File: src/rtl/adc_decimator.sv
// adc_decimator: dual-channel ADC decimator producing DATA_OUT_A/B and the CLK_EN sample qualifier.
// Optional min/max peak-detect mode is compiled in when PEAK_DETECT_EN is defined.
module adc_decimator #(
  parameter int DIV_W = 24
) (
  input  logic             CLK,
  input  logic             nRESET,
  input  logic [7:0]       ADC_A,
  input  logic [7:0]       ADC_B,
  input  logic [DIV_W-1:0] Decim,
  input  logic             Peak_Mode,
  input  logic             Start_Write,
  output logic [7:0]       DATA_OUT_A,
  output logic [7:0]       DATA_OUT_B,
  output logic             CLK_EN,
  output logic             Peak_Is_Min
);

  typedef enum logic [1:0] {
    ST_IDLE     = 2'd0,
    ST_RUN      = 2'd1,
    ST_EMIT_MIN = 2'd2
  } state_t;

  localparam logic [DIV_W-1:0] CNT_ZERO = {DIV_W{1'b0}};
  localparam logic [DIV_W-1:0] CNT_ONE  = {{(DIV_W-1){1'b0}}, 1'b1};

  state_t           state_r;
  logic [DIV_W-1:0] cnt_r;
  logic [DIV_W-1:0] div_l_r;
  logic [7:0]       a_q_r;
  logic [7:0]       b_q_r;
  logic [7:0]       data_a_r;
  logic [7:0]       data_b_r;
  logic             clk_en_r;
  logic             at_end_s;

  assign at_end_s = (cnt_r == div_l_r);

  // Input stage: all processing works on the registered samples.
  always_ff @(posedge CLK or negedge nRESET) begin
    if (!nRESET) begin
      a_q_r <= 8'h00;
      b_q_r <= 8'h00;
    end else begin
      a_q_r <= ADC_A;
      b_q_r <= ADC_B;
    end
  end

`ifdef PEAK_DETECT_EN
  logic [7:0] max_a_r;
  logic [7:0] max_b_r;
  logic [7:0] min_a_r;
  logic [7:0] min_b_r;
  logic [7:0] hold_a_r;
  logic [7:0] hold_b_r;
  logic       is_min_r;
  logic [7:0] max_a_s;
  logic [7:0] max_b_s;
  logic [7:0] min_a_s;
  logic [7:0] min_b_s;
  logic       last_s;
  logic       peak_end_s;
  logic       track_upd_s;

  function automatic logic [7:0] umax8(input logic [7:0] x, input logic [7:0] y);
    umax8 = (x > y) ? x : y;
  endfunction

  function automatic logic [7:0] umin8(input logic [7:0] x, input logic [7:0] y);
    umin8 = (x < y) ? x : y;
  endfunction

  // Interval extremes including the sample currently held in a_q/b_q.
  always_comb begin
    max_a_s = umax8(max_a_r, a_q_r);
    max_b_s = umax8(max_b_r, b_q_r);
    min_a_s = umin8(min_a_r, a_q_r);
    min_b_s = umin8(min_b_r, b_q_r);
  end

  assign last_s = (state_r == ST_RUN) && Start_Write && at_end_s;

  // Single-sample intervals fall back to plain decimation even in peak mode.
  always_comb begin
    if (last_s && Peak_Mode && (div_l_r != CNT_ZERO)) begin
      peak_end_s = 1'b1;
    end else begin
      peak_end_s = 1'b0;
    end
  end

  assign track_upd_s = Start_Write &&
                       (((state_r == ST_RUN) && !at_end_s) ||
                        ((state_r == ST_EMIT_MIN) && (div_l_r != CNT_ZERO)));

  // Trackers follow every counted sample; any other cycle reseeds them.
  always_ff @(posedge CLK or negedge nRESET) begin
    if (!nRESET) begin
      max_a_r <= 8'h00;
      max_b_r <= 8'h00;
      min_a_r <= 8'hFF;
      min_b_r <= 8'hFF;
    end else if (track_upd_s) begin
      max_a_r <= max_a_s;
      max_b_r <= max_b_s;
      min_a_r <= min_a_s;
      min_b_r <= min_b_s;
    end else begin
      max_a_r <= 8'h00;
      max_b_r <= 8'h00;
      min_a_r <= 8'hFF;
      min_b_r <= 8'hFF;
    end
  end

  // Minimum of the finished interval, emitted on the cycle after the max strobe.
  always_ff @(posedge CLK or negedge nRESET) begin
    if (!nRESET) begin
      hold_a_r <= 8'hFF;
      hold_b_r <= 8'hFF;
    end else if (last_s) begin
      hold_a_r <= min_a_s;
      hold_b_r <= min_b_s;
    end else begin
      hold_a_r <= hold_a_r;
      hold_b_r <= hold_b_r;
    end
  end

  assign Peak_Is_Min = is_min_r;
`else
  logic unused_peak_mode_s;

  assign unused_peak_mode_s = Peak_Mode;
  assign Peak_Is_Min        = 1'b0;
`endif

  // Control FSM with registered strobe and sample outputs.
  always_ff @(posedge CLK or negedge nRESET) begin
    if (!nRESET) begin
      state_r  <= ST_IDLE;
      cnt_r    <= CNT_ZERO;
      div_l_r  <= CNT_ZERO;
      data_a_r <= 8'h00;
      data_b_r <= 8'h00;
      clk_en_r <= 1'b0;
`ifdef PEAK_DETECT_EN
      is_min_r <= 1'b0;
`endif
    end else begin
      clk_en_r <= 1'b0;
`ifdef PEAK_DETECT_EN
      is_min_r <= 1'b0;
`endif
      case (state_r)
        ST_IDLE: begin
          cnt_r   <= CNT_ZERO;
          div_l_r <= Decim;
          if (Start_Write) begin
            state_r <= ST_RUN;
          end else begin
            state_r <= ST_IDLE;
          end
        end
        ST_RUN: begin
          if (!Start_Write) begin
            state_r <= ST_IDLE;
            cnt_r   <= CNT_ZERO;
          end else if (at_end_s) begin
            cnt_r    <= CNT_ZERO;
            div_l_r  <= Decim;
            clk_en_r <= 1'b1;
`ifdef PEAK_DETECT_EN
            if (peak_end_s) begin
              data_a_r <= max_a_s;
              data_b_r <= max_b_s;
              state_r  <= ST_EMIT_MIN;
            end else begin
              data_a_r <= a_q_r;
              data_b_r <= b_q_r;
              state_r  <= ST_RUN;
            end
`else
            data_a_r <= a_q_r;
            data_b_r <= b_q_r;
            state_r  <= ST_RUN;
`endif
          end else begin
            cnt_r <= cnt_r + CNT_ONE;
          end
        end
`ifdef PEAK_DETECT_EN
        ST_EMIT_MIN: begin
          if (!Start_Write) begin
            state_r <= ST_IDLE;
            cnt_r   <= CNT_ZERO;
          end else begin
            data_a_r <= hold_a_r;
            data_b_r <= hold_b_r;
            clk_en_r <= 1'b1;
            is_min_r <= 1'b1;
            state_r  <= ST_RUN;
            // A one-sample interval latched at the boundary is consumed here without its own strobe.
            if (div_l_r == CNT_ZERO) begin
              cnt_r <= CNT_ZERO;
            end else begin
              cnt_r <= cnt_r + CNT_ONE;
            end
          end
        end
`endif
        default: begin
          state_r <= ST_IDLE;
          cnt_r   <= CNT_ZERO;
        end
      endcase
    end
  end

  assign DATA_OUT_A = data_a_r;
  assign DATA_OUT_B = data_b_r;
  assign CLK_EN     = clk_en_r;

endmodule
File: config.mk
export PLATFORM = ihp-sg13g2
export DESIGN_NAME = adc_decimator
export DESIGN_NICKNAME = d
export VERILOG_FILES = /design/src/rtl/adc_decimator.sv
export SDC_FILE = /design/constraint.sdc
export NUM_CORES = 1
export LEC_CHECK = 0
export BUFFER_PORTS_ARGS = -buffer_cell sg13g2_buf_2
export CAP_MARGIN = 20
export CORE_ASPECT_RATIO = 1.25
export CORE_UTILIZATION = 50
export CTS_CLUSTER_SIZE = 4
export DETAILED_ROUTE_END_ITERATION = 10
export GPL_TIMING_DRIVEN = 0
export PLACE_DENSITY = 0.76
export REMOVE_ABC_BUFFERS = 1
export SYNTH_ARGS = -nofsm -noshare
export SYNTH_HDL_FRONTEND = slang
export SYNTH_SLANG_ARGS = --single-unit
File: constraint.sdc
create_clock -name CLK -period 1.2 [get_ports CLK]
set_input_delay 0.24 -clock CLK [delete_from_list [all_inputs] [get_ports CLK]]
set_output_delay 0.24 -clock CLK [all_outputs]
set_load 0.02 [all_outputs]
File: ihp-sg13g2_excerpts/config.mk
# From ihp-sg13g2/config.mk (excerpt)
# A value set with ?= is a default, which the design's own settings replace.
export DONT_USE_CELLS += \
sg13g2_lgcp_1 \
sg13g2_sighold \
sg13g2_slgcp_1 \
sg13g2_dfrbp_2
export IO_PLACER_V ?= Metal2
export IO_PLACER_H ?= Metal3
export CORE_MARGIN ?= 17.5
export PLACE_DENSITY ?= 0.65
export MIN_ROUTING_LAYER    ?= Metal2
export MAX_ROUTING_LAYER    ?= Metal5
File: ihp-sg13g2_excerpts/tech.lef
# From ihp-sg13g2/lef/sg13g2_tech.lef (excerpt)
LAYER Metal2
  TYPE ROUTING ;
  DIRECTION VERTICAL ;
  PITCH 0.48 ;
  WIDTH 0.20 ;
END Metal2
LAYER Metal3
  TYPE ROUTING ;
  DIRECTION HORIZONTAL ;
  PITCH 0.42 ;
  WIDTH 0.20 ;
END Metal3
LAYER Metal4
  TYPE ROUTING ;
  DIRECTION VERTICAL ;
  PITCH 0.48 ;
  WIDTH 0.20 ;
END Metal4
LAYER Metal5
  TYPE ROUTING ;
  DIRECTION HORIZONTAL ;
  PITCH 0.42 ;
  WIDTH 0.20 ;
END Metal5
# From ihp-sg13g2/lef/sg13g2_stdcell.lef (excerpt)
SITE CoreSite
  CLASS CORE ;
  SIZE 0.48 BY 3.78 ;
END CoreSite
File: ihp-sg13g2_excerpts/setRC.tcl
# From ihp-sg13g2/setRC.tcl (excerpt)
# kohm/um and pF/um, for estimates until the routed wires are extracted.
set_layer_rc -layer Metal2 -resistance 2.53519E-03 -capacitance 1.69121E-04
set_layer_rc -layer Metal3 -resistance 1.54329E-03 -capacitance 1.82832E-04
set_layer_rc -layer Metal4 -resistance 6.31424E-04 -capacitance 1.66454E-04
set_layer_rc -layer Metal5 -resistance 6.84051E-04 -capacitance 8.57431E-05
set_wire_rc -signal -resistance 2.07259E-03 -capacitance 1.73072E-04
set_wire_rc -clock -resistance 2.48603E-03 -capacitance 1.44812E-04
File: ihp-sg13g2_excerpts/cells.lib
/* Excerpt of the cell library that the flow read, with its values unchanged. Cells: for some kinds
   of gate, the type with the most total area after synthesis (run 1). Some cells of the worst setup
   path after layout (run 1) are included. Delay tables are given for some arcs of that path, cut to
   the rows and columns near its slews and loads. Of an arc's conditions, only those that set its
   delay on the path are kept. The other tables are samples, cut to their first index points. Other
   cells, attributes and tables are omitted. */
/* ihp-sg13g2/lib/sg13g2_stdcell_typ_1p20V_25C.lib */
library (sg13g2_stdcell_typ_1p20V_25C) {
  delay_model : table_lookup;
  capacitive_load_unit (1,pf);
  leakage_power_unit : "1pW";
  time_unit : "1ns";
  voltage_unit : "1V";
  nom_temperature : 25;
  nom_voltage : 1.2;
  operating_conditions (sg13g2_stdcell_typ_1p20V_25C) {
    process : 1;
    temperature : 25;
    voltage : 1.2;
  }
  lu_table_template (TIMING_DELAY_7x7ds1) {
    variable_1 : input_net_transition;
    variable_2 : total_output_net_capacitance;
  }
  power_lut_template (passive_POWER_7x1ds1) {
    variable_1 : input_transition_time;
  }
  cell (sg13g2_buf_2) {
    area : 9.072;
    pin (X) {
      direction : "output";
      function : "A";
      timing () {
        related_pin : "A";
        timing_sense : positive_unate;
        timing_type : combinational;
        cell_rise (TIMING_DELAY_7x7ds1) {
          index_1 ("0.0966, 0.174");
          index_2 ("0.001, 0.0468");
          values ( \
            "0.0935084, 0.164723", \
            "0.117733, 0.190429" \
          );
        }
      }
    }
    pin (A) {
      direction : "input";
      capacitance : 0.00261926;
    }
  }
  cell (sg13g2_dfrbpq_1) {
    area : 48.9888;
    cell_leakage_power : 510.516;
    pin (Q) {
      direction : "output";
      function : "IQ";
    }
    pin (CLK) {
      direction : "input";
      capacitance : 0.00276968;
      internal_power () {
        rise_power (passive_POWER_7x1ds1) {
          index_1 ("0.0186, 0.0966");
          values ( \
            "0.0110468, 0.0106605" \
          );
        }
      }
    }
    pin (D) {
      direction : "input";
      capacitance : 0.00141962;
    }
    pin (RESET_B) {
      direction : "input";
      capacitance : 0.00508666;
    }
    ff (IQ,IQN) {
      clear : "RESET_B'";
      clocked_on : "CLK";
      next_state : "D";
    }
  }
  cell (sg13g2_dfrbpq_2) {
    area : 50.8032;
    pin (Q) {
      direction : "output";
      function : "IQ";
      timing () {
        related_pin : "CLK";
        timing_sense : non_unate;
        timing_type : rising_edge;
        cell_rise (TIMING_DELAY_7x7ds1) {
          index_1 ("0.0186, 0.0966, 0.174");
          index_2 ("0.001, 0.0468, 0.078");
          values ( \
            "0.167479, 0.239245, 0.282804", \
            "0.205028, 0.276785, 0.320311", \
            "0.230715, 0.302456, 0.345941" \
          );
        }
      }
    }
    pin (CLK) {
      direction : "input";
      capacitance : 0.00277906;
    }
    pin (D) {
      direction : "input";
      capacitance : 0.00142328;
    }
    pin (RESET_B) {
      direction : "input";
      capacitance : 0.00513072;
    }
    ff (IQ,IQN) {
      clear : "RESET_B'";
      clocked_on : "CLK";
      next_state : "D";
    }
  }
  cell (sg13g2_mux2_1) {
    area : 18.144;
    cell_leakage_power : 246.339;
    pin (X) {
      direction : "output";
      function : "(!S*A0)+(S*A1)";
    }
    pin (A0) {
      direction : "input";
      capacitance : 0.00278055;
    }
    pin (A1) {
      direction : "input";
      capacitance : 0.00288461;
    }
    pin (S) {
      direction : "input";
      capacitance : 0.00505031;
    }
  }
  cell (sg13g2_mux2_2) {
    area : 19.9584;
    pin (X) {
      direction : "output";
      function : "(!S*A0)+(S*A1)";
      timing () {
        related_pin : "S";
        timing_sense : positive_unate;
        timing_type : combinational;
        when : "(!A0 * A1)";
        cell_fall (TIMING_DELAY_7x7ds1) {
          index_1 ("0.0186, 0.0966");
          index_2 ("0.001, 0.0468");
          values ( \
            "0.129359, 0.208098", \
            "0.16078, 0.239513" \
          );
        }
      }
    }
    pin (A0) {
      direction : "input";
      capacitance : 0.00277208;
    }
    pin (A1) {
      direction : "input";
      capacitance : 0.00287527;
    }
    pin (S) {
      direction : "input";
      capacitance : 0.00504218;
    }
  }
  cell (sg13g2_nand4_1) {
    area : 10.8864;
    pin (Y) {
      direction : "output";
      function : "!(A*B*C*D)";
      timing () {
        related_pin : "A";
        timing_sense : negative_unate;
        timing_type : combinational;
        cell_fall (TIMING_DELAY_7x7ds1) {
          index_1 ("0.0186, 0.0966, 0.174");
          index_2 ("0.001, 0.0234");
          values ( \
            "0.0571422, 0.23621", \
            "0.0832838, 0.269501", \
            "0.101703, 0.302745" \
          );
        }
      }
    }
    pin (A) {
      direction : "input";
      capacitance : 0.00287103;
    }
    pin (B) {
      direction : "input";
      capacitance : 0.00301034;
    }
    pin (C) {
      direction : "input";
      capacitance : 0.00302907;
    }
    pin (D) {
      direction : "input";
      capacitance : 0.00299934;
    }
  }
  cell (sg13g2_nor2_1) {
    area : 7.2576;
    cell_leakage_power : 82.9235;
    pin (Y) {
      direction : "output";
      function : "!(A+B)";
    }
    pin (A) {
      direction : "input";
      capacitance : 0.00304068;
    }
    pin (B) {
      direction : "input";
      capacitance : 0.00291906;
    }
  }
  cell (sg13g2_nor4_2) {
    area : 21.7728;
    pin (Y) {
      direction : "output";
      function : "!(A+B+C+D)";
      timing () {
        related_pin : "C";
        timing_sense : negative_unate;
        timing_type : combinational;
        cell_rise (TIMING_DELAY_7x7ds1) {
          index_1 ("0.0966, 0.174");
          index_2 ("0.001, 0.0468");
          values ( \
            "0.115165, 0.392629", \
            "0.13108, 0.416917" \
          );
        }
      }
    }
    pin (A) {
      direction : "input";
      capacitance : 0.00575888;
    }
    pin (B) {
      direction : "input";
      capacitance : 0.00571716;
    }
    pin (C) {
      direction : "input";
      capacitance : 0.00567206;
    }
    pin (D) {
      direction : "input";
      capacitance : 0.00553397;
    }
  }
  cell (sg13g2_xnor2_1) {
    area : 14.5152;
    cell_leakage_power : 194.767;
    pin (Y) {
      direction : "output";
      function : "!(A^B)";
      timing () {
        related_pin : "A";
        timing_sense : positive_unate;
        timing_type : combinational;
        when : "B";
        cell_rise (TIMING_DELAY_7x7ds1) {
          index_1 ("0.0186, 0.0966, 0.174");
          index_2 ("0.001, 0.0234");
          values ( \
            "0.0729248, 0.140903", \
            "0.10391, 0.172873", \
            "0.125105, 0.195179" \
          );
        }
      }
    }
    pin (A) {
      direction : "input";
      capacitance : 0.00562179;
    }
    pin (B) {
      direction : "input";
      capacitance : 0.00508831;
    }
  }
}
== After elaboration in Yosys (flattened, before gate mapping) ==
Index checks and enable logic that the tools add are counted.

* Word-level logic and storage cells: 31
* Output and inout port bits: 18
* Input bits: 44
* Bits in registers: 83

* Eq/ne operators: 5
* Reductions and logical operators: 4
* $add $sub $neg: 1
* Muxes and demuxes: 13

{| class="wikitable"
|+ Operator list
! operator !! count
|-
| $mux 24 || 5
|-
| $pmux 24 s2 || 1
|-
| $add 24x1->24 const B || 1
|-
| $eq 24x24->1 || 1
|-
| $reduce_and 3->1 || 2
|-
| $mux 1 || 4
|-
| $mux 2 || 2
|-
| $ne 2x2->1 const B || 2
|-
| $pmux 2 s2 || 1
|-
| $ne 3x3->1 const B || 1
|-
| $eq 2x1->1 const B || 1
|-
| $logic_not 2->1 || 1
|-
| $reduce_bool 2->1 || 1
|}

== Longest topological paths before layout ==
Gate-level depths: netlist (run 1).

* Depth after elaboration: 4
* Mapped depth: 7
* Mapped depth without buffers: 5

== Worst setup path before layout (run 1) ==
OpenSTA, ideal clock, no wires.

* Path kind: register to register
* Start: register cnt_r[8]
* End: register div_l_r[11]
* Data required time: 1078 ps
* Period minus slack after synthesis: 1263 ps
* Stages on the path, launching flop included: 8
* Setup slack: -63 ps
* Path buffers: 2
* Setup time: 122 ps
* Data arrival time: 1141 ps
* Cells stage by stage: dfrbpq_1 xnor2_1 nand4_1 nor4_2 a21o_1 buf_4 buf_8 mux2_1

* Cells in the longest elaborated chain, start to end: 3

{| class="wikitable"
|+ RTL lines
! item !! RTL line !! text
|-
| start, declared || 29 || <nowiki>logic [DIV_W-1:0] cnt_r;</nowiki>
|-
| start signal, assigned || 191 || <nowiki>cnt_r <= cnt_r + CNT_ONE;</nowiki>
|-
| $eq 24x24->1 || 38 || <nowiki>assign at_end_s = (cnt_r == div_l_r);</nowiki>
|-
| $ne 2x2->1 (no line) || -- ||
|-
| $reduce_and 3->1 (no line) || -- ||
|-
| end signal, assigned || 160 || <nowiki>div_l_r <= Decim;</nowiki>
|-
| end signal, assigned || 173 || <nowiki>div_l_r <= Decim;</nowiki>
|-
| end, declared || 30 || <nowiki>logic [DIV_W-1:0] div_l_r;</nowiki>
|}

Every way passes these cells.
A chain may end at the register's enable or synchronous reset.

== Worst setup path in the final report (run 1) ==
* Start: register cnt_r[16]
* End: register data_b_r[7], in the netlist DATA_OUT_B[7]

* Cells in the longest elaborated chain, start to end: 2

{| class="wikitable"
|+ RTL lines
! item !! RTL line !! text
|-
| $eq 24x24->1 || 38 ||
|-
| $reduce_and 3->1 (no line) || -- ||
|-
| end signal, assigned || 187 || <nowiki>data_b_r <= b_q_r;</nowiki>
|-
| end, declared || 34 || <nowiki>logic [7:0] data_b_r;</nowiki>
|}

Every way passes these cells.

== Use of the excerpt's cells after synthesis (run 1) ==
{| class="wikitable"
|+ Instances and area
! library cell !! count !! area of all instances (µm²)
|-
| dfrbpq_1 || 82 || 4017.1
|-
| mux2_1 || 34 || 616.9
|-
| xnor2_1 || 31 || 450.0
|-
| nor2_1 || 25 || 181.4
|-
| mux2_2 || 6 || 119.8
|-
| nand4_1 || 10 || 108.9
|-
| nor4_2 || 2 || 43.5
|-
| buf_2 || 2 || 18.1
|-
| other types (18) || 66 || 771.1
|-
| total || 258 || 6326.8
|}

== Cell delays on the worst setup path of the routed design (run 1) ==
Extracted parasitics: loads include the wires, and delays are computed at the effective capacitance, not at the whole load.

* Path kind: register to register
* Launch clock arrival: 0.3325 ns

{| class="wikitable"
|+ Arc by arc
! library cell !! timing arc !! transitions !! wire delay to the input (ns) !! input transition (ns) !! fanout !! output load (pF) !! cell delay (ns)
|-
| dfrbpq_2 || CLK->Q || rise->rise || 0.0000 || 0.0342 || 3 || 0.0162 || 0.1986
|-
| xnor2_1 || A->Y || rise->rise || 0.0002 || 0.0457 || 1 || 0.0041 || 0.0931
|-
| nand4_1 || C->Y || rise->fall || 0.0000 || 0.0682 || 1 || 0.0121 || 0.1848
|-
| nor4_2 || C->Y || fall->rise || 0.0002 || 0.1661 || 2 || 0.0111 || 0.1921
|-
| buf_2 || A->X || rise->rise || 0.0002 || 0.1620 || 2 || 0.0095 || 0.1273
|-
| nand4_1 || A->Y || rise->fall || 0.0002 || 0.0364 || 2 || 0.0104 || 0.1392
|-
| buf_4 || A->X || fall->fall || 0.0001 || 0.1457 || 8 || 0.0572 || 0.1550
|-
| mux2_2 || S->X || fall->fall || 0.0016 || 0.0603 || 1 || 0.0042 || 0.1517
|}

* Data arrival time: 1.5769 ns
* Data required time: 1.4124 ns
* Setup slack: -0.1646 ns

==> results.toml, run 1 <==
[outcome]
status = "complete, but fails checks"
violations = "max-fanout violations, negative setup slack"

[yosys]
synthTopCellsByArea = "dfrbpq_1 (63%), mux2_1 (9.8%), xnor2_1 (7.1%), xor2_1 (3.7%), nor2_1 (2.9%)"
yosysTopAreaCellShare_pct = 63.5
netlist_instances = 258
ys_ff_latch = 82
syn_area_um2 = 6330
ys_types = 26
synth_area_per_cell_um2 = 24.5
yosysSeqAreaShare_pct = 63.5
synth_area_leader_cell = "dfrbpq_1"
ys_warn_count = 1

[worst_setup_path]
crit_family = "simple AND/OR/NAND/NOR gates"
crit_path_top_delay_cell = "dfrbpq_2"
reg2reg_to = "DATA_OUT_B[7]"
crit_path_max_fanout = 8
crit_path_frequent_cell = "nand4_1"
start_kind = "flop"
crit_buf_inv = 2
arrival_ns = 1.58
crit_chain = "xnor2_1 -> nand4_1 -> nor4_2 -> buf_2 -> nand4_1 -> buf_4 -> mux2_2"
reg2reg_from = "cnt_r[16]"
end_kind = "flop"
path_class = "flop to flop"
reg2reg_setup_slack_ns = -0.16
rr_worst_depth = 7
cp.required_ns = 1.41
cp_slowest_stage_delay_ns = 0.20

[grt]
gr-usage-all-layers_pct = 6.82
grt_util_metal2_pct = 17.4
antenna_found_initial = 0
grt_max_degree = 17
grt_pass1_vias = 2477
top_usage_layer = "Metal2"
grtUsagemetal3_pct = 10.4
overflow = 0
grt_pass1_wl_mm = 16.5
metal4_usage_pct = 0.165

[route]
antenna_left = 0
via_count = 2244
drt_iter0_drc = 154
routed_wl_mm = 10.5
drcViolationCount = 0
wl_per_cell_um = 26.4
via_per_inst = 5.67
dr.pass1.iters = 4

[placement]
dp_hpwl_mm = 7.39
globalplace.congestion = 0.477
post_dp_cell_area_um2 = 6860
port_buffers = 59
place_ws_ns = -0.502

[layout]
num_antenna_cells = 0
areaGrowthSynthToFinish_pct = 27.3
nets = 428
drive_gt1_share_pct = 35.1
fin_area_um2 = 8050
utilization_pct = 66.4

[worst_hold_path]
min_path_cells = 2
min_from = "Decim[17]"
hold_class = "primary input to flop"
holdPathEnd = "div_l_r[17]"

[cts]
cts-htree-levels = 4
clock_latency_ns = 0.33
clock-sinks = 82
clock-root-buffer = "buf_4"
cts_tree = "built"
clk_path_buf_depth = 2
cts_buffers = 17
clk_pin_slew_ns = 0.03

[timing]
timing.fmax_mhz = 733
finalMaxSlewViolations = 0
relSlewSlack_pct = 89.9
drv_fanout = 1
hold_ws_ns = 0.0941
rsz0062_at_grt = "true"
min_period_ns = 1.36
setup_viol = 64
fin_worst_skew_ns = 0.00865
worst_slack_ns = -0.165
finalHoldViolations = 0
finalCritPeriodShare_pct = 114
worst_pin_slew_ns = 0.253

[floorplan]
dieArea_um2 = 21800
start_util_pct = 52.1
tap_cells = 0
io_pins = 62
die_x_um = 136
coreArea_um2 = 12100
die_y_um = 161
core.rowCount = 32

[power_and_ir_drop]
p_leak_nw = 319
power.density_nw_per_um2 = 738
vdd_ir_drop_max_v = 0.00486

[run]
cap_violations = 0
-- worst max-delay path by stage --
stage | from | endpoint | slack (ns) | depth (start not counted)
2_1_floorplan | cnt_r[8] | DATA_OUT_A[7] | -0.64 | 5
3_3_place_gp | cnt_r[21] | DATA_OUT_B[7] | -1.09 | 5
3_5_place_dp | cnt_r[21] | div_l_r[6] | -0.50 | 7
4_1_cts | cnt_r[7] | DATA_OUT_B[7] | -0.16 | 7
5_1_grt | cnt_r[21] | DATA_OUT_B[0] | -0.26 | 7
6_report | cnt_r[16] | DATA_OUT_B[7] | -0.16 | 7
-- worst register-to-register path: stages (launching register included) --
cell	delay, ns
dfrbpq_2	0.20
xnor2_1	0.09
nand4_1	0.18
nor4_2	0.19
buf_2	0.13
nand4_1	0.14
buf_4	0.16
mux2_2	0.15
-- cell type report --
class,instances,area (µm²)
Clock buffer,17,392
Clock inverter,14,76.2
Fill cell,545,4080
Inverter,6,32.7
Multi-Input combinational cell,157,2170
Sequential cell,82,4050
Tie cell,1,7.26
Timing Repair Buffer,119,1320
-- synthesized netlist by cell type (all sizes together) --
library cell / instances
mux2: 40
nor2b: 2
nand3: 6
tielo: 1
nor2: 25
xnor2: 31
xor2: 16
inv: 6
buf: 12
nand4: 10
nand2: 7
or4: 1
and2: 2
a21o: 2
nor4: 4
and3: 3
and4: 1
dfrbpq: 82
nor3: 7
-- metal layers --
layer,routed length [µm],up-vias
Metal5,0,-
Metal4,97,0
Metal3,4500,26
Metal2,5870,1017
Metal1,-,1201
-- cell usage in the layout (no fill, tap or decap) --
master and instances:
nor2b_1 1, nor4_2 4, mux2_1 34, dfrbpq_1 65, buf_1 26, tielo 1
buf_8 26, mux2_2 6, buf_2 62, nor3_2 4, nor2_1 13, nand2_1 7
xor2_1 16, and2_1 2, nand4_1 10, nor3_1 3, buf_4 5, xnor2_1 31
a21o_2 2, dfrbpq_2 17, inv_1 20, and3_1 3, and4_1 1, nand3_1 6
dlygate4sd3_1 17, nor2_2 12, or4_1 1, nor2b_2 1
-- metrics by stage --
| stage | std cells | setup TNS [ns] | total power, W |
|---|---|---|---|
| 2_1_floorplan | 246 | -17.52 | 0.00400 |
| 5_1_grt | 396 | -12.51 | 0.00612 |
| 3_3_place_gp | 305 | -61.05 | 0.00412 |
| 6_report | 396 | -7.09 | 0.00594 |
| 4_1_cts | 393 | -6.44 | 0.00597 |
| 3_5_place_dp | 330 | -24.11 | 0.00414 |
-- state kept, by name (all words and copies together), names as in the netlist --
name / flops
b_q_r: 8
cnt_r: 24
a_q_r: 8
CLK_EN: 1
DATA_OUT_A: 8
DATA_OUT_B: 8
div_l_r: 24
state_r: 1
-- kinds of logic after synthesis --
group                     synth area share (%)
xor gates and xnor gates                  10.8
muxes                                     11.6
AOI/OAI and AO/OA                        0.401
and+or+nand+nor                           10.2
DFF                                       63.5
buffers and inverters                     3.41
other                                    0.115
-- power breakdown --
group          switching, W  total (W)  internal, W
clock              0.000719    0.00176      0.00104
combinational      0.000132   0.000331     0.000199
sequential        0.0000476    0.00385      0.00380
total              0.000898    0.00594      0.00504
-- what timing repair did --
item                       CTS  global route
pin swaps                   26             4
setup buffers               18             2
hold endpoints to repair    16             1
gates resized for setup     64             1
hold buffers                16             1
setup endpoints to repair   64            65
(Power assumes the default switching activity.)
==> inputs of run 2 (changes only) <==
PLACE_DENSITY = 0.73   (was 0.76)
clock period = 1.8 ns   (was 1.2 ns; I/O delays follow)
==> results.toml, run 2 (same netlist as run 1, synthesis figures left out) <==
[outcome]
status = "complete, but fails checks"
violations = "max-fanout violations"

[placement]
place_ws_ns = -0.103
post_dp_cell_area_um2 = 6860
globalplace.congestion = 0.468
dp_hpwl_mm = 7.31
port_buffers = 59

[worst_setup_path]
crit_path_max_fanout = 8
startpoint = "cnt_r[21]"
reg2reg_to = "div_l_r[12]"
reg2reg_from = "cnt_r[21]"
start_kind = "flop"
critPathCapture = "div_l_r[12]"
path_class = "flop to flop"
end_kind = "flop"
rr_worst_depth = 7
crit_chain = "xnor2_1 -> nand4_1 -> nor4_2 -> a21o_1 -> buf_1 -> buf_1 -> mux2_1"
crit_path_frequent_cell = "buf_1"
cp.required_ns = 2.01
cp_slowest_stage_delay_ns = 0.25
crit_path_top_delay_cell = "dfrbpq_1"
arrival_ns = 1.94
reg2reg_setup_slack_ns = 0.08

[grt]
grt_pass1_wl_mm = 14.6
grt_max_degree = 17
antenna_found_initial = 0
overflow = 0
gr-usage-all-layers_pct = 6.11
grt_pass1_vias = 2203

[route]
wl_per_cell_um = 25.8
via_count = 2068
dr.pass1.iters = 4
routedLengthmetal2_mm = 5.17
drt_iter0_drc = 91
metal4_length_um = 83
routed_wl_mm = 9.35
routed.top_layer = "Metal4"
dr_wl_metal3_mm = 4.10
drcViolationCount = 0
via_per_inst = 5.71
antenna_left = 0

[layout]
drive_gt1_share_pct = 24.3
fillers = 594
utilization_pct = 60.5
layout_commonest_cell = "dfrbpq_1"
num_antenna_cells = 0
largest_registers = "cnt_r: 24 flops, div_l_r: 24 flops"
layout_common_cells = "dfrbpq_1 (82), buf_2 (61), mux2_1 (34)"
fin_area_um2 = 7340
nets = 394
areaGrowthSynthToFinish_pct = 16.0

[cts]
clk_pin_slew_ns = 0.03
cts-htree-levels = 4
cts_buffers = 17
clock-sinks = 82
clk_path_buf_depth = 2
clock_latency_ns = 0.33
clock-root-buffer = "buf_4"
cts_tree = "built"

[timing]
worst_pin_slew_ns = 0.436
finalMaxSlewViolations = 0
worst_slack_ns = 0.0767
finalHoldViolations = 0
hold_ws_ns = 0.112
relSlewSlack_pct = 82.6
finalSetupTns_ns = 0
fin_worst_skew_ns = 0.00406
timing.fmax_mhz = 580
finalCritPeriodShare_pct = 95.7
drv_fanout = 1
min_period_ns = 1.72
setup_viol = 0
rsz0062_at_grt = "true"

[worst_hold_path]
hold_class = "primary input to flop"
min_from = "ADC_B[1]"

[floorplan]
start_util_pct = 52.1
io_pins = 62
core.rowCount = 32
coreArea_um2 = 12100
dieArea_um2 = 21800
tap_cells = 0
die_y_um = 161
die_x_um = 136

[power_and_ir_drop]
p_leak_nw = 348
vdd_ir_drop_max_v = 0.00505
power.density_nw_per_um2 = 532

[run]
cap_violations = 0
==> run 2: cell count changes in the layout (fill, tap and decap cells not counted), sizes merged <==
cell | previous run | this run
buf | 119 | 102
dlygate4sd3 | 17 | 0
==> run 2: critical path, delay by kind of cell (launching register included) <==
kind	cells	cell delay, ns
AOI/OAI and AO/OA	1	0.16
xor gates and xnor gates	1	0.12
and+or+nand+nor	2	0.42
buffers and inverters	2	0.43
DFF	1	0.25
muxes	1	0.21
==> run 2: per-layer routing <==
metal	vias up	track usage, %
Metal1	1135	-
Metal2	915	15.6
Metal3	18	9.40
Metal4	0	0
Metal5	-	0
==> run 2: cell type report <==
class                           instances  area, µm²  area share [%]
Tie cell                                1       7.26          0.0989
Inverter                                6       32.7           0.445
Clock buffer                           17        392            5.34
Multi-Input combinational cell        157       2090            28.4
Timing Repair Buffer                   85        728            9.91
Clock inverter                         14       76.2            1.04
Sequential cell                        82       4020            54.7
==> run 2: how the worst min path moves through the flow <==
stage	endpoint	slack [ns]	depth (start not counted)
finish	b_q_r[1]	0.11	1
global route	b_q_r[1]	0.07	1
detailed placement	DATA_OUT_A[6]	0.29	1
CTS	a_q_r[3]	0.1	1
global placement	CLK_EN	0.29	1
floorplan	CLK_EN	0.28	1
==> run 2: what timing repair did <==
| action | CTS | global route |
|---|---|---|
| gates resized for setup | 0 | 2 |
| hold buffers | 0 | 0 |
| setup buffers | 1 | 0 |
| endpoints found under the setup margin | 8 | 24 |
| pin swaps | 1 | 0 |
==> run 2: power by group <==
part / internal [W] / switching [W] / total (W)
Clock: 0.000693 / 0.000475 / 0.00117
Sequential: 0.00253 / 0.0000314 / 0.00256
Combinational: 0.0000952 / 0.0000755 / 0.000171
Total: 0.00332 / 0.000582 / 0.00390
==> run 2: through the flow <==
stage	std cells	total power, W
2_1_floorplan	246	0.00267
3_3_place_gp	305	0.00275
3_5_place_dp	330	0.00276
4_1_cts	362	0.00392
5_1_grt	362	0.00402
6_report	362	0.00390
==> inputs of run 3 (changes only) <==
ABC_AREA = 1   (was not set)
PLACE_DENSITY = 0.74   (was 0.73)
==> results.toml, run 3 <==
[route]
via_per_inst = 5.41
dr_wl_metal3_mm = 4.31
dr.pass1.iters = 4
metal4_length_um = 242
routed_wl_mm = 9.90
antenna_left = 0
routedLengthmetal2_mm = 5.35
via_count = 2198
wl_per_cell_um = 24.4
drt_iter0_drc = 104
drcViolationCount = 0

[placement]
dp_hpwl_mm = 7.25
post_dp_cell_area_um2 = 6740
globalplace.congestion = 0.491
port_buffers = 59
place_inst = 344

[layout]
areaGrowthSynthToFinish_pct = 22.8
fillers = 581
layout_commonest_cell = "dfrbpq_1"
nets = 438
stdcell_count = 406
drive_gt1_share_pct = 23.6
num_antenna_cells = 0
fin_area_um2 = 7480
layout_common_cells = "dfrbpq_1 (79), buf_2 (61), buf_1 (50)"
largest_registers = "cnt_r: 24 flops, div_l_r: 24 flops"

[yosys]
synthXorXnorAreaFrac_pct = 5.48
yosysSeqAreaShare_pct = 65.9
syn_area_um2 = 6090
synthFlopType = "dfrbpq_1"
synth_area_leader_cell = "dfrbpq_1"
ys_warn_count = 1
synthMuxAreaShare_pct = 11.9
synth_compound_area_share_pct = 1.04
netlist_instances = 269
synth-simple-area-share_pct = 12.7
synth_comb_area_leader = "simple AND/OR/NAND/NOR gates"
ys_types = 22
yosysTopAreaCellShare_pct = 65.9
synthTopCellsByArea = "dfrbpq_1 (66%), mux2_1 (12%), xnor2_1 (5.2%), nor2_1 (3.1%), nor3_1 (2.5%)"
ys_ff_latch = 82
synth.most_common_cell = "dfrbpq_1"
synth_area_per_cell_um2 = 22.6
synth_commonest_cells = "dfrbpq_1 (82), mux2_1 (40), nor2_1 (26)"

[worst_setup_path]
rr_worst_depth = 21
reg2reg_from = "cnt_r[0]"
cp.required_ns = 1.99
end_kind = "flop"
reg2reg_to = "cnt_r[3]"
start_kind = "flop"
reg2reg_setup_slack_ns = -0.03
crit_path_max_fanout = 5
path_class = "flop to flop"
critPathCapture = "cnt_r[3]"
startpoint = "cnt_r[0]"
arrival_ns = 2.02

[timing]
finalHoldViolations = 0
worst_slack_ns = -0.0330
finalCritPeriodShare_pct = 102
timing.fmax_mhz = 546
worst_pin_slew_ns = 0.233
relSlewSlack_pct = 90.7
rsz0062_at_grt = "true"
min_period_ns = 1.83
fin_worst_skew_ns = 0.00480
drv_fanout = 1
finalMaxSlewViolations = 0
setup_viol = 2

[floorplan]
die_y_um = 158
io_pins = 62
die_x_um = 134
core.rowCount = 32
tap_cells = 0
start_util_pct = 51.2
dieArea_um2 = 21200
coreArea_um2 = 11900

[grt]
grt_max_degree = 17
gr-usage-all-layers_pct = 6.56
antenna_found_initial = 0
grt_pass1_vias = 2325
grt_pass1_wl_mm = 15.2
top_usage_layer = "Metal2"
grtUsagemetal3_pct = 10.9
metal4_usage_pct = 0
grt_util_metal2_pct = 15.8
overflow = 0

[outcome]
violations = "max-fanout violations, negative setup slack"
status = "complete, but fails checks"

[cts]
clk_path_buf_depth = 2
clk_pin_slew_ns = 0.03
clock_latency_ns = 0.33
clock-sinks = 82
cts-htree-levels = 4
cts_hold_buf = 0
cts_tree = "built"
clock-root-buffer = "buf_4"
cts_buffers = 17

[power_and_ir_drop]
vdd_ir_drop_max_v = 0.00652
p_leak_nw = 322
power.density_nw_per_um2 = 515

[worst_hold_path]
hold_class = "primary input to flop"

[run]
cap_violations = 0
## run 3: metrics by stage
step                hold slack [ns]  total power [W]  utilization, %  setup TNS, ns  setup WS [ns]
finish                        0.112          0.00386            62.9        -0.0649        -0.0330
global route                 0.0744          0.00397            62.9         -0.918         -0.166
CTS                          0.0975          0.00388            60.9              0         0.0164
detailed placement            0.292          0.00271            56.7         -0.240        -0.0612
global placement              0.290          0.00270            55.3          -2.41        -0.0927
floorplan                     0.281          0.00263               -              0          0.275
## run 3: worst min path at each step
stage                   start             to  slack, ns  cells past startpoint
floorplan           cnt_r[20]      cnt_r[20]       0.28                      2
global placement     b_q_r[6]  DATA_OUT_B[6]       0.29                      1
detailed placement   a_q_r[6]  DATA_OUT_A[6]       0.29                      1
CTS                  ADC_A[1]       a_q_r[1]        0.1                      1
global route         ADC_A[2]       a_q_r[2]       0.07                      1
finish               ADC_A[2]       a_q_r[2]       0.11                      1
## run 3: power by group
| group | total, W | internal [W] | switching [W] |
|---|---|---|---|
| logic | 0.000147 | 0.0000829 | 0.0000645 |
| registers | 0.00254 | 0.00252 | 0.0000256 |
| clock network | 0.00117 | 0.000693 | 0.000474 |
| total | 0.00386 | 0.00329 | 0.000565 |
## run 3: final cells by class
type / count / area [µm²] / area share (%)
multi-input combinational: 158 / 1920 / 25.7
timing repair buffer: 113 / 945 / 12.6
sequential: 82 / 4020 / 53.7
inverter: 21 / 120 / 1.60
clock inverter: 14 / 76.2 / 1.02
tie: 1 / 7.26 / 0.0970
clock buffer: 17 / 392 / 5.24
## run 3: layer usage
metal | part of all wire, % | up-vias
Metal1 | - | 1219
Metal2 | 54 | 933
Metal5 | 0 | -
Metal3 | 44 | 46
Metal4 | 2.4 | 0
## run 3: what timing repair did
item	CTS	global route
endpoints found under the setup margin	8	37
resized for setup	1	10
pin swaps	3	8
setup buffers	3	29
## run 3: worst max-delay path, stage by stage, from the launching register on
cell and delay, ns:
dfrbpq_2 0.21, nand3_1 0.12, buf_1 0.10, buf_1 0.06, buf_1 0.07, buf_1 0.07, buf_1 0.06, buf_1 0.06
buf_1 0.06, buf_1 0.07, buf_1 0.07, buf_1 0.07, buf_1 0.07, buf_1 0.07, buf_1 0.07, buf_1 0.06
buf_1 0.06, buf_1 0.07, buf_1 0.08, inv_1 0.05, nor2_1 0.04, nor3_1 0.12
## run 3: kinds of logic (layout without fill, tap and decap cells)
kind of cell / Yosys count / in the layout
multiplexers: 40 / 40
buffers and inverters: 28 / 165
flip-flops: 82 / 82
XOR/XNOR: 23 / 23
other: 1 / 1
AO/OA/AOI/OAI: 7 / 7
AND/OR/NAND/NOR: 88 / 88
